$ cat src/rtl/pwm_sequencer.sv
// Plays a table of (duty, dwell) steps into a PWM duty input, holding each
// step for a dwell counted in PWM periods; supports one-shot, looped playback and abort.
module pwm_sequencer #(
    parameter int ADDR_W  = 3,
    parameter int DWELL_W = 10
) (
    input  logic               clk,
    input  logic               rst,
    input  logic               cfg_we,
    input  logic [ADDR_W-1:0]  cfg_addr,
    input  logic [7:0]         cfg_duty,
    input  logic [DWELL_W-1:0] cfg_dwell,
    input  logic [ADDR_W-1:0]  last_step,
    input  logic               loop_en,
    input  logic               start,
    input  logic               stop,
    input  logic               rollover,
    output logic [7:0]         duty_cycle,
    output logic               pwm_en,
    output logic               busy,
    output logic               done,
    output logic [ADDR_W-1:0]  step_idx
);

    localparam int STEPS = 2**ADDR_W;

    typedef enum logic {IDLE, RUN} state_t;

    state_t             state_q, state_d;
    logic [7:0]         duty_tab  [STEPS];
    logic [DWELL_W-1:0] dwell_tab [STEPS];

    logic [7:0]         duty_q, duty_d;
    logic [DWELL_W-1:0] lim_q, lim_d;
    logic [DWELL_W-1:0] count_q, count_d;
    logic [ADDR_W-1:0]  step_q, step_d;
    logic [ADDR_W-1:0]  last_q, last_d;
    logic               done_q, done_d;
    logic               load_en;
    logic [ADDR_W-1:0]  load_idx;

    // lim holds the terminal count max(dwell,1)-1, so dwell 0 behaves as 1.
    function automatic logic [DWELL_W-1:0] lim_of(input logic [DWELL_W-1:0] dwell);
        return (dwell == '0) ? '0 : dwell - DWELL_W'(1);
    endfunction

    always_ff @(posedge clk or posedge rst) begin
        if (rst) begin
            for (int i = 0; i < STEPS; i++) begin
                duty_tab[i]  <= '0;
                dwell_tab[i] <= '0;
            end
        end else if (cfg_we) begin
            duty_tab[cfg_addr]  <= cfg_duty;
            dwell_tab[cfg_addr] <= cfg_dwell;
        end
    end

    always_ff @(posedge clk or posedge rst) begin
        if (rst) begin
            state_q <= IDLE;
            duty_q  <= '0;
            lim_q   <= '0;
            count_q <= '0;
            step_q  <= '0;
            last_q  <= '0;
            done_q  <= 1'b0;
        end else begin
            state_q <= state_d;
            duty_q  <= duty_d;
            lim_q   <= lim_d;
            count_q <= count_d;
            step_q  <= step_d;
            last_q  <= last_d;
            done_q  <= done_d;
        end
    end

    always_comb begin
        state_d  = state_q;
        duty_d   = duty_q;
        lim_d    = lim_q;
        count_d  = count_q;
        step_d   = step_q;
        last_d   = last_q;
        done_d   = 1'b0;
        load_en  = 1'b0;
        load_idx = '0;

        case (state_q)
            IDLE: begin
                if (start && !stop) begin
                    state_d  = RUN;
                    last_d   = last_step;
                    load_en  = 1'b1;
                    load_idx = '0;
                end
            end
            RUN: begin
                // Abort outranks a step completing in the same cycle.
                if (stop) begin
                    state_d = IDLE;
                    duty_d  = '0;
                    lim_d   = '0;
                    count_d = '0;
                    step_d  = '0;
                end else if (rollover) begin
                    if (count_q == lim_q) begin
                        if (step_q != last_q) begin
                            load_en  = 1'b1;
                            load_idx = step_q + ADDR_W'(1);
                        end else if (loop_en) begin
                            load_en  = 1'b1;
                            load_idx = '0;
                        end else begin
                            state_d = IDLE;
                            duty_d  = '0;
                            lim_d   = '0;
                            count_d = '0;
                            step_d  = '0;
                            done_d  = 1'b1;
                        end
                    end else begin
                        count_d = count_q + DWELL_W'(1);
                    end
                end
            end
            default: state_d = IDLE;
        endcase

        if (load_en) begin
            step_d  = load_idx;
            duty_d  = duty_tab[load_idx];
            lim_d   = lim_of(dwell_tab[load_idx]);
            count_d = '0;
        end
    end

    assign busy       = (state_q == RUN);
    assign pwm_en     = busy;
    assign duty_cycle = duty_q;
    assign step_idx   = step_q;
    assign done       = done_q;

endmodule

$ cat config.mk
export PLATFORM = ihp-sg13g2
export DESIGN_NAME = pwm_sequencer
export DESIGN_NICKNAME = d
export VERILOG_FILES = /design/src/rtl/pwm_sequencer.sv
export SDC_FILE = /design/constraint.sdc
export NUM_CORES = 1
export LEC_CHECK = 0
export ABC_AREA = 0
export BUFFER_PORTS_ARGS = -buffer_cell sg13g2_buf_2
export CAP_MARGIN = 20
export CORE_ASPECT_RATIO = 1.4
export CORE_MARGIN = 24
export CORE_UTILIZATION = 52
export DETAILED_ROUTE_END_ITERATION = 10
export PLACE_DENSITY = 0.72
export SETUP_SLACK_MARGIN = 0.15
export SLEW_MARGIN = 10
export SYNTH_ARGS = -nofsm -noshare
export SYNTH_HDL_FRONTEND = slang
export SYNTH_SLANG_ARGS = --single-unit
$ cat constraint.sdc
create_clock -name clk -period 5.1 [get_ports clk]
set_clock_uncertainty 0.2 [all_clocks]
set_input_delay 1.02 -clock clk [delete_from_list [all_inputs] [get_ports clk]]
set_output_delay 1.02 -clock clk [all_outputs]
set_load 0.1 [all_outputs]
* Word level (Yosys, flattened, before mapping)
Cells that the tools add are included.
Operators by class: $add $sub $neg 3, $lt $le $gt $ge 3, eq/ne operators 6, muxes and demuxes 61, bitwise operators 3, reduce and logical (&&, ||, !) cells 10
Operator list (number):
- 10-bit 2-to-1 mux | 16
- 80-bit bitwise mux | 1
- 8-bit 2-to-1 mux | 10
- 64-bit bitwise mux | 1
- 3-bit 2-to-1 mux | 11
- 10-bit binary-select mux with 3-bit select | 1
- 10-bit demux with 3-bit select | 1
- 8-bit binary-select mux with 3-bit select | 1
- 8-bit demux with 3-bit select | 1
- 1-bit 2-to-1 mux | 15
- 10-bit by 1-bit adder with 10-bit output (second input constant) | 1
- 10-bit == test | 1
- 10-bit logical NOT | 1
- 10-bit by 1-bit subtractor with 10-bit output (second input constant) | 1
- 4-bit greater-or-equal comparator (second input constant) | 2
- 4-bit inequality test (second input constant) | 2
- 3-bit NOT with 4-bit output | 2
- 3-bit case mux with 2 select lines | 1
- 3-bit nonzero test | 2
- 5-bit AND reduction | 1
- 4-bit by 1-bit < comparator with 1-bit output (second input constant) | 1
- 1-bit case mux with 2 select lines | 2
- 4-bit AND reduction | 1
- 3-bit by 1-bit adder with 3-bit output (second input constant) | 1
- 8 further kinds | 9
Word-level totals: register bits after elaboration 180, input bits 31

* Longest topological paths before layout
Gate-level depths: netlist of the first run.
word-level depth 13, depth in mapped cells 14

* Least setup slack after synthesis of the first run
OpenSTA, ideal clock, no wires.
path type input-to-reg, start input port stop, end register lim_q[1], setup time 122 ps, arrival 2597 ps, required time 4778 ps, setup slack 2181 ps, cell stages on the path 12, buffers on the path 3, cells stage by stage nand3b_1 -> buf_1 -> nor3_1 -> and4_1 -> buf_1 -> mux2_1 -> or3_1 -> nor4_2 -> nand3_1 -> o21ai_1 -> buf_4 -> o21ai_1
On the way: word-level cells in the longest chain between the ends 9, elaborated cells between the ends (all ways) 23, those cells by class add/sub: 1; eq/ne: 2; mux: 12; bitwise: 1; reduce/logical: 7
Ends and longest elaborated chain:
- start, declared | line 16 | input logic stop,
- 3-bit 2-to-1 mux | line 101 | if (stop) begin
- 3-bit case mux with 2 select lines | line 90 | case (state_q)
- 3-bit NOT with 4-bit output (implied by the code) | line 134 | lim_d = lim_of(dwell_tab[load_idx]);
- 10-bit binary-select mux with 3-bit select | line 134
- 10-bit 2-to-1 mux (implied by the code) (2 in series) | line 134
- 10-bit by 1-bit subtractor with 10-bit output / 10-bit logical NOT (equally long branches) | line 44 | return (dwell == '0) ? '0 : dwell - DWELL_W'(1);
- 10-bit 2-to-1 mux | line 44
- 10-bit 2-to-1 mux | line 131 | if (load_en) begin
- end signal, assigned | line 71 | lim_q <= lim_d;
- end, declared | line 34 | logic [DWELL_W-1:0] lim_q, lim_d;
Several ways; a longest one is shown, not always the timed one. The select of a mux whose other input is x is not followed. A chain may end at the register's enable or synchronous reset.

* Final worst setup path of the first run
start input port stop, end register lim_q[5]
The elaborated chain is that of the path after synthesis.

==> results of run 1 <==
## flip-flops by register name (all words and copies together) (netlist names)
| name | count |
|---|---|
| busy | 1 |
| duty_tab | 64 |
| step_idx | 3 |
| lim_q | 10 |
| last_q | 3 |
| dwell_tab | 80 |
| count_q | 10 |
| done | 1 |
| duty_cycle | 8 |
## power groups by stage
stage          clock network (W)  registers (W)  logic, W
6_report                 0.00138        0.00241  0.000563
5_1_grt                  0.00146        0.00243  0.000610
4_1_cts                  0.00139        0.00241  0.000563
3_5_place_dp                   0        0.00242  0.000557
3_3_place_gp                   0        0.00241  0.000540
2_1_floorplan                  0        0.00247  0.000396
## path summary, 6_finish.rpt
kind                          startpoint       endpoint  slack (ns)  depth (start not counted)
hold / removal             duty_cycle[2]  duty_cycle[2]        0.09                          2
min in group asynchronous            rst   duty_tab[51]        0.93                          3
setup / recovery                    stop       lim_q[5]        1.72                         10
hold reg to reg            duty_cycle[2]  duty_cycle[2]        0.09                          2
max in group asynchronous            rst    step_idx[0]        2.87                          7
setup reg to reg             step_idx[2]       lim_q[5]        2.04                         14
## cells in the mapped netlist
library cell,instances
dfrbpq_1,180
a221oi_1,2
buf_1,66
and2_1,14
nand2_1,45
mux2_1,213
and4_1,2
nand2b_1,22
buf_2,6
nor2_1,18
inv_1,10
nand4_1,7
xnor2_1,9
buf_4,2
o21ai_1,53
or3_1,2
mux4_1,1
and3_1,3
nor4_1,3
a21oi_1,33
mux2_2,1
buf_8,1
xor2_1,11
a21o_1,5
or2_1,3
a22oi_1,13
nor4_2,3
buf_16,1
nor2b_1,21
nand3b_1,3
nor3_1,13
nand3_1,12
## cell families (layout without fill, tap and decap cells)
kind of cell | Yosys count | in the layout | share of synthesized area (%)
multiplexers | 215 | 215 | 24.1
flip-flops | 180 | 180 | 54.2
AND/OR/NAND/NOR | 171 | 171 | 9.43
AO/OA/AOI/OAI | 106 | 106 | 6.23
buffers and inverters | 86 | 190 | 4.22
XOR/XNOR | 20 | 20 | 1.78
## area by class of cell
cell class | instances | area (um2) | area share (%)
sequential | 180 | 8820 | 48.6
multi-input combinational | 512 | 6760 | 37.3
clock buffer | 49 | 1500 | 8.29
timing repair buffer | 119 | 943 | 5.20
clock inverter | 12 | 65.3 | 0.360
inverter | 10 | 54.4 | 0.300
## tightest hold or removal path, delay by kind of cell (launching register included)
kind	cells	cell delay, ns
compound gates	1	0.04
flops	1	0.18
simple gates	1	0.04
## stage by stage
stage / instances / instance area (um2) / utilization (%) / total power (W) / hold WS, ns
finish: 882 / 18100 / 59.6 / 0.00436 / 0.0864
global route: 882 / 18100 / 59.6 / 0.00450 / 0.111
CTS: 882 / 18100 / 59.6 / 0.00436 / 0.0902
detailed placement: 821 / 16600 / 54.4 / 0.00298 / 0.0829
global placement: 821 / 16600 / 54.4 / 0.00295 / 0.0796
floorplan: 778 / 16300 / - / 0.00286 / 0.0700
## cell usage in the layout, fill, tap and decap left out
cell type and n:
mux2_1 213, dfrbpq_1 180, buf_1 75, o21ai_1 53, nand2_1 45, buf_2 44
a21oi_1 33, buf_8 33, inv_1 22, nand2b_1 22, nor2b_1 21, nor2_1 18
buf_16 16, and2_1 14, nor3_1 13, a22oi_1 13, nand3_1 12, xor2_1 11
xnor2_1 9, nand4_1 7, a21o_1 5, nor4_2 3, nand3b_1 3, nor4_1 3
and3_1 3, or2_1 3, and4_1 2, a221oi_1 2, or3_1 2, mux4_1 1
mux2_2 1
## routing by layer
layer / wire (um) / track usage [%] / part of all wire [%]
Metal2: 16700 / 21.9 / 56
Metal3: 11600 / 10.9 / 39
Metal4: 1740 / 0.840 / 5.8
Metal5: 9 / 0 / 0.030
==> flow_summary.toml, run 1 <==
[worst_setup_path]
path_cells = "buf_2, nand3b_1, nor3_1, nand4_1, a21oi_1, a22oi_1, nor4_2, nand3_1, o21ai_1, o21ai_1"
slowest_stage = "a21oi_1"
arrival_ns = 3.42
crit_path_start_kind = "input pin"
cp.buffers_inverters = 1
cpMostUsedCell = "o21ai_1"
cp-end-kind = "flip-flop"
cp_max_fo = 8
cpLargestDelayFamily = "simple AND/OR/NAND/NOR gates"
crit_type = "in -> reg"
crit_required_ns = 5.14
cp_slowest_stage_delay_ns = 0.45

[sta]
fin_crit_ns = 3.38
timing.final.ws_setup_ns = 1.72
finalCritPeriodShare_pct = 66.4
finalHoldViolCount = 0
setup_viol = 0
drv_fanout = 1
slew_violations = 0
max_freq_mhz = 295
tightest_slew_ns = 0.699
grt_setup_unrepaired = "false"
slew-limit-headroom_pct = 72.1
fin_setup_tns_ns = 0

[route]
wl_per_cell_um = 34.2
route.detailed.drc = 0
routed_via_density = 7.11
vias = 6268
routed_wl_mm = 30.1
drtAntennaViolNets = 0
dr.first_iter.drc_count = 331
drt_first_pass_iters = 5

[floorplan]
nWellTaps = 0
fp.dieH_um = 257
core_area_mm2 = 0.0305
dieArea_mm2 = 0.0508
num_io_pins = 45
fp.dieW_um = 197
rows = 54
start_util_pct = 53.4

[pwr]
p_switching_w = 0.000847
leakagePower_nw = 907
vdd_drop_max_v = 0.00204
p_comb_share_pct = 12.9
seqPwrFrac_pct = 55.3
p_sw_share_pct = 19.4
p_clk_share_pct = 31.8
p_int_w = 0.00351
p_per_area_mw_per_mm2 = 240

[placed_design]
place_ws_ns = 1.46
place.gp.congestion = 0.496
hpwl_mm = 22.6
io_buffers = 44

[clocking]
post-cts-setup-buffers = 0
hold_buffers = 0
cts_sinks = 180
cts_tree = "built"
root_buffer = "buf_8"
cts-buffers-inserted = 49
postCtsResizedCells = 0
path_clk_slew_ns = 0.03
htreeDepth = 5
clk_path_buf_depth = 3
clk_latency_ns = 0.37

[grt]
antenna_found_initial = 0
gr-total-overflow = 0
grt_max_degree = 17
grt_pass1_wl_mm = 46.3
grt_usage_pct = 8.06
grt_pass1_vias = 6481

[yosys]
synthCells = 778
synth_top_cell_by_area = "dfrbpq_1"
synth_cell_type_count = 32
synthTopCellsByArea = "dfrbpq_1 (54%), mux2_1 (24%), o21ai_1 (3.0%)"
syn_area_per_cell_um2 = 20.9
ys_seq_area_share_pct = 54.2
synth_area_mm2 = 0.0163
yosys.area.top_type_share_pct = 54.2
syn-num-nets = 809
yosysWarnings = 1
ys_ff_latch = 180

[status]
outcome = "finished with violations"
violations = "max-fanout violations"

[layout]
drive_gt1_share_pct = 11.0
n_antenna_cell = 0
fillers = 1490
nNetsFinal = 903
syn_to_final_growth_pct = 11.6

[min_path]
hp-class = "reg -> reg"

[run]
drv_cap = 0
No activity file was read; power rests on OpenSTA's default activity.
==> run 2: changes to the inputs <==
--- a/config.mk
+++ b/config.mk
@@ -5,7 +5,7 @@
 export SDC_FILE = /design/constraint.sdc
 export NUM_CORES = 1
 export LEC_CHECK = 0
-export ABC_AREA = 0
+export ABC_AREA = 1
 export BUFFER_PORTS_ARGS = -buffer_cell sg13g2_buf_2
 export CAP_MARGIN = 20
 export CORE_ASPECT_RATIO = 1.4
==> constraint.sdc (replaced) <==
create_clock -name clk -period 3.3 [get_ports clk]
set_clock_uncertainty 0.2 [all_clocks]
set_input_delay 0.66 -clock clk [delete_from_list [all_inputs] [get_ports clk]]
set_output_delay 0.66 -clock clk [all_outputs]
set_load 0.1 [all_outputs]
==> run 2 against run 1 <==
Effect of this change: synthesized cell count increased by 31%; largest cell class unchanged; power increased by 52%; worst setup slack got worse by 1.2 ns; sequential power increased by 51%; sequential share of layout area decreased by 0.40 points; combinational power increased by 47%; register-to-register slack got worse by 1.5 ns; via count increased by 15%; the run still ends with max-fanout violations unresolved; synthesized area decreased by 0.56%; global-route usage decreased by 0.11 points; non-clock buffer count increased by 35.
==> flow_summary.toml, run 2 <==
[status]
outcome = "finished with violations"
violations = "max-fanout violations"

[floorplan]
num_io_pins = 45
nWellTaps = 0
dieArea_mm2 = 0.0506
rows = 54
core_area_mm2 = 0.0304
fp.dieW_um = 197
fp.dieH_um = 257
start_util_pct = 53.2

[sta]
slew_violations = 0
grt_setup_unrepaired = "false"
finalCritPeriodShare_pct = 83.7
tightest_slew_ns = 0.398
slew-limit-headroom_pct = 84.1
setup_viol = 0
finalHoldViolCount = 0
fin_crit_ns = 2.76
max_freq_mhz = 362
drv_fanout = 1
fin_setup_tns_ns = 0

[layout]
fillers = 1611
nNetsFinal = 1187
layout_common_cells = "dfrbpq_1 (180), o21ai_1 (175), nand2_1 (166), buf_1 (108), nand2b_1 (93)"
drive_gt1_share_pct = 12.6
largest_reg_flops = 80
syn_to_final_growth_pct = 13.1
n_antenna_cell = 0
reg.largest.list = "dwell_tab: 80 flops, duty_tab: 64 flops"
layout_commonest_cell = "dfrbpq_1"
seqCellArea_mm2 = 0.00882
multi_input_area_mm2 = 0.00632
regMostFlops = "dwell_tab"
design_area_mm2 = 0.0183

[route]
drtAntennaViolNets = 0
metal4_length_um = 780
routed_wl_mm = 29.6
dr_wl_metal3_mm = 12.9
dr.first_iter.drc_count = 358
route.detailed.drc = 0
wl_per_cell_um = 25.4
wl_metal2_mm = 15.9
vias = 7213
routed_via_density = 6.19
drt_first_pass_iters = 4
top_layer = "Metal4"

[pwr]
total_power_w = 0.00661
p_clk_share_pct = 32.4
p_per_area_mw_per_mm2 = 361
p_sw_share_pct = 20.0
p_int_w = 0.00529
vdd_drop_max_v = 0.00959
p_switching_w = 0.00133
p_comb_share_pct = 12.5
seqPwrFrac_pct = 55.2
leakagePower_nw = 866

[clocking]
post-cts-setup-buffers = 0
cts-buffers-inserted = 49
cts_sinks = 180
clk_latency_ns = 0.37
root_buffer = "buf_8"
clk_path_buf_depth = 3
htreeDepth = 5
postCtsResizedCells = 0
path_clk_slew_ns = 0.03
cts_tree = "built"
hold_buffers = 0

[yosys]
synth_cell_type_count = 30
yosys.area.top_type_share_pct = 54.5
synth_top_cell_by_area = "dfrbpq_1"
ys_seq_area_share_pct = 54.5
synthTopCellsByCount = "dfrbpq_1 (180), o21ai_1 (175), nand2_1 (166)"
syn_area_per_cell_um2 = 15.9
yosysMostFrequentCell = "dfrbpq_1"
synth_area_mm2 = 0.0162
syn-num-nets = 1048
ys.flop_type = "dfrbpq_1"
ys_ff_latch = 180
synthTopCellsByArea = "dfrbpq_1 (55%), o21ai_1 (9.8%), nand2_1 (7.4%)"
synthCells = 1017
yosysWarnings = 1

[placed_design]
io_buffers = 44
place_area_mm2 = 0.0167
place.gp.congestion = 0.510
hpwl_mm = 21.8

[worst_setup_path]
arrival_ns = 2.81
crit_required_ns = 3.35
crit_type = "reg -> reg"
cp-end-kind = "flip-flop"
crit_path_start_kind = "flip-flop"
cp_max_fo = 8

[grt]
antenna_found_initial = 0
grt_pass1_vias = 7347
grt_pass1_wl_mm = 47.4
grt_usage_pct = 7.95
grt_max_degree = 17
gr-total-overflow = 0

[run]
drv_cap = 0

[min_path]
hp-class = "reg -> reg"
==> run 2: changes by cell type after synthesis, moves of 14 or more <==
| cell | previous run | this run |
|---|---|---|
| mux2_1 | 213 | 3 |
| o21ai_1 | 53 | 175 |
| nand2_1 | 45 | 166 |
| nand3_1 | 12 | 85 |
| nand2b_1 | 22 | 93 |
| inv_1 | 10 | 61 |
| nand2_2 | 0 | 29 |
| nor2_1 | 18 | 47 |
| a21oi_1 | 33 | 52 |
| buf_1 | 66 | 49 |
| nor2b_1 | 21 | 5 |
| and2_1 | 14 | 0 |
==> run 2: cell type report <==
| type | instances | area share (%) |
|---|---|---|
| Clock buffer | 49 | 8.22 |
| Sequential cell | 180 | 48.2 |
| Timing Repair Buffer | 154 | 6.56 |
| Multi-Input combinational cell | 705 | 34.5 |
| Clock inverter | 12 | 0.357 |
| Inverter | 66 | 2.12 |
==> run 2: layer usage <==
layer | global-route usage (%) | up-vias
Metal5 | 0 | -
Metal2 | 20.6 | 3319
Metal1 | - | 3752
Metal3 | 12.1 | 142
Metal4 | 0.0176 | 0
==> run 2: final timing paths <==
path / slack (ns) / depth (start not counted) / start / end
min: 0.09 / 2 / dwell_tab[52] / dwell_tab[52]
max reg2reg: 0.54 / 23 / count_q[6] / lim_q[6]
max: 0.54 / 23 / count_q[6] / lim_q[6]
max in group asynchronous: 1.78 / 5 / rst / duty_tab[59]
min in group asynchronous: 0.51 / 3 / rst / duty_tab[48]
min reg2reg: 0.09 / 2 / dwell_tab[52] / dwell_tab[52]
==> run 2: stage by stage <==
| stage | std cells | hold WS [ns] | setup WS (ns) | utilization (%) |
|---|---|---|---|---|
| after detailed placement | 1105 | 0.0793 | 0.275 | 55.1 |
| after CTS | 1166 | 0.0888 | 0.484 | 60.2 |
| after global routing | 1166 | 0.0921 | 0.197 | 60.2 |
| after global placement | 1105 | 0.0745 | 0.344 | 55.1 |
| after floorplan | 1017 | 0.0655 | 0.678 | - |
| final | 1166 | 0.0857 | 0.539 | 60.2 |
==> run 2: critical path: stages (launching register included) <==
cell      delay, ns
dfrbpq_1       0.22
xnor2_1        0.11
nand2_1        0.10
nor2_2         0.09
nand2_2        0.06
nor2b_2        0.08
buf_1          0.18
nand2_2        0.16
buf_2          0.18
inv_8          0.05
a21oi_2        0.03
o21ai_1        0.04
nand2_1        0.06
nand2_1        0.05
nand2_2        0.07
nor3_2         0.14
nand3_1        0.19
nor2b_2        0.11
nand3_1        0.13
nand2_2        0.05
nand2_2        0.10
buf_1          0.16
nand2_2        0.05
nand2_2        0.04
==> run 2: kinds of logic after synthesis <==
logic type | after synthesis | synth area share [%]
flops | 180 | 54.5
compound gates | 231 | 13.1
mux | 3 | 0.337
buf+inv | 132 | 6.41
simple gates | 449 | 23.7
xor+xnor | 22 | 1.97
==> run 2: power by group through the flow <==
stage          Clock [W]  Sequential, W  Combinational (W)
2_1_floorplan          0        0.00375           0.000558
3_3_place_gp           0        0.00366           0.000799
3_5_place_dp           0        0.00367           0.000819
4_1_cts          0.00215        0.00365           0.000828
5_1_grt          0.00225        0.00368           0.000911
6_report         0.00214        0.00365           0.000825
==> run 3: changes to the inputs <==
==> constraint.sdc (replaced) <==
create_clock -name clk -period 2.6 [get_ports clk]
set_clock_uncertainty 0.2 [all_clocks]
set_input_delay 0.52 -clock clk [delete_from_list [all_inputs] [get_ports clk]]
set_output_delay 0.52 -clock clk [all_outputs]
set_load 0.1 [all_outputs]
==> run 3 against run 2 <==
Effect of this change: the flow still finishes with violations (max-fanout violations); first-iteration DRC count rose by 34%; hold slack improved by 0.0021 ns; worst setup slack got worse by 0.25 ns; sequential share of layout area fell by 1.2 points; sequential power rose by 27%; fmax rose by 20%; clock-buffer cell count did not move; cell count rose by 3.7%; register-to-register slack got worse by 0.25 ns; critical path type unchanged.
==> flow_summary.toml, run 3 (synthesis gave the netlist of run 2 again) <==
[worst_setup_path]
path_cells = "xnor2_1, nand2_1, nor2_2, nand2_2, nor2b_2, nand2_2, inv_4, buf_1, buf_1, buf_1, buf_2, nand2b_1, nand3_1, nand3_1, nand3_1, o21ai_1"
slowest_stage = "buf_1"
crit_required_ns = 2.65
crit_type = "reg -> reg"
rr_worst_depth = 16
cp_max_fo = 8
cp-end-kind = "flip-flop"
arrival_ns = 2.36
crit_path_start_kind = "flip-flop"
cp_slowest_stage_delay_ns = 0.21

[floorplan]
start_util_pct = 53.2
num_io_pins = 45
fp.dieW_um = 197
nWellTaps = 0
core_area_mm2 = 0.0304
dieArea_mm2 = 0.0506
fp.dieH_um = 257
rows = 54

[pwr]
leakagePower_nw = 847
p_per_area_mw_per_mm2 = 450
vdd_drop_max_v = 0.0109

[sta]
timing.final.ws_setup_ns = 0.291
finalCritPeriodShare_pct = 88.8
fin_crit_ns = 2.31
slew-limit-headroom_pct = 85.2
slew_violations = 0
finalHoldViolCount = 0
setup_viol = 0
grt_setup_unrepaired = "true"
drv_fanout = 1
tightest_slew_ns = 0.372
fin_setup_tns_ns = 0
max_freq_mhz = 433
holdWs_ns = 0.0878

[placed_design]
place.gp.congestion = 0.513
place_ws_ns = -0.0690
io_buffers = 44
place_area_mm2 = 0.0170
hpwl_mm = 22.4

[clocking]
cts_sinks = 180
clk_latency_ns = 0.37
cts-buffers-inserted = 49
clk_path_buf_depth = 3
hold_buffers = 0
cts_tree = "built"
path_clk_slew_ns = 0.03
root_buffer = "buf_8"
htreeDepth = 5

[route]
routed_wl_mm = 30.2
dr.first_iter.drc_count = 479
drtAntennaViolNets = 0
wl_per_cell_um = 25.0
vias = 7398
routed_via_density = 6.12
route.detailed.drc = 0
drt_first_pass_iters = 4

[grt]
grt_pass1_wl_mm = 48.2
gr-total-overflow = 0
grt_max_degree = 17
antenna_found_initial = 0
grt_pass1_vias = 7452
grt_usage_pct = 8.07

[layout]
largest_reg_flops = 80
reg.largest.list = "dwell_tab: 80 flops, duty_tab: 64 flops"
drive_gt1_share_pct = 15.3
nNetsFinal = 1230
layout_common_cells = "o21ai_1 (175), dfrbpq_1 (170), nand2_1 (166), buf_1 (123), nand2b_1 (93)"
layout_commonest_cell = "o21ai_1"
fin_util_pct = 61.9
regMostFlops = "dwell_tab"
syn_to_final_growth_pct = 16.2
fillers = 1566
n_antenna_cell = 0
design_area_mm2 = 0.0188

[status]
outcome = "finished with violations"
violations = "max-fanout violations"

[min_path]
hold_depth = 2
hp-class = "reg -> reg"

[run]
drv_cap = 0
## run 3: cell types whose count changed in the layout (fill, tap and decap cells not counted), moves of 4 or more
cell,previous run,this run
dfrbpq_2,0,10
buf_4,0,4
buf_1,108,123
dfrbpq_1,180,170
buf_2,46,64
buf_8,33,39
## run 3: worst paths after layout
| kind | to | from | slack [ns] |
|---|---|---|---|
| setup reg to reg | duty_cycle[4] | count_q[7] | 0.29 |
| hold / removal | duty_tab[14] | duty_tab[14] | 0.09 |
| hold reg to reg | duty_tab[14] | duty_tab[14] | 0.09 |
| setup / recovery | duty_cycle[4] | count_q[7] | 0.29 |
| max in group asynchronous | dwell_tab[69] | rst | 1.35 |
| min in group asynchronous | duty_tab[8] | rst | 0.35 |
## run 3: critical path: cells and delay by family, from the launching register on
kind / cells / cell delay, ns
AND/OR/NAND/NOR: 9 / 0.83
XOR/XNOR: 1 / 0.10
buffers and inverters: 5 / 0.81
flip-flops: 1 / 0.19
AO/OA/AOI/OAI: 1 / 0.05
## run 3: cell type report
class                           count  area (um2)  share of cell area (%)
Clock buffer                       49        1500                    8.01
Clock inverter                     12        65.3                   0.348
Inverter                           66         392                    2.09
Timing Repair Buffer              197        1670                    8.90
Multi-Input combinational cell    705        6320                    33.6
Sequential cell                   180        8840                    47.0
## run 3: per-stage QoR
step,instances,power (W)
final,1209,0.00846
after global routing,1209,0.00875
after CTS,1190,0.00845
after detailed placement,1129,0.00573
after global placement,1129,0.00570
after floorplan,1017,0.00545
## run 3: repair_timing
action                     4_1_cts  5_1_grt
cloned                           0        0
setup endpoints to repair        1       16
pin swaps                        1       17
resized for setup                0       23
setup buffers                    0       19
## run 3: metal layers
metal,global-route usage (%),vias to the layer above,wire length [um]
Metal1,-,3848,-
Metal3,12.5,123,13300
Metal4,0,0,791
Metal5,0,-,0
Metal2,20.6,3427,16100
## run 3: power by group
| group | total [W] | internal [W] | switching, W |
|---|---|---|---|
| registers | 0.00464 | 0.00445 | 0.000191 |
| clock network | 0.00272 | 0.00184 | 0.000883 |
| logic | 0.00110 | 0.000466 | 0.000636 |
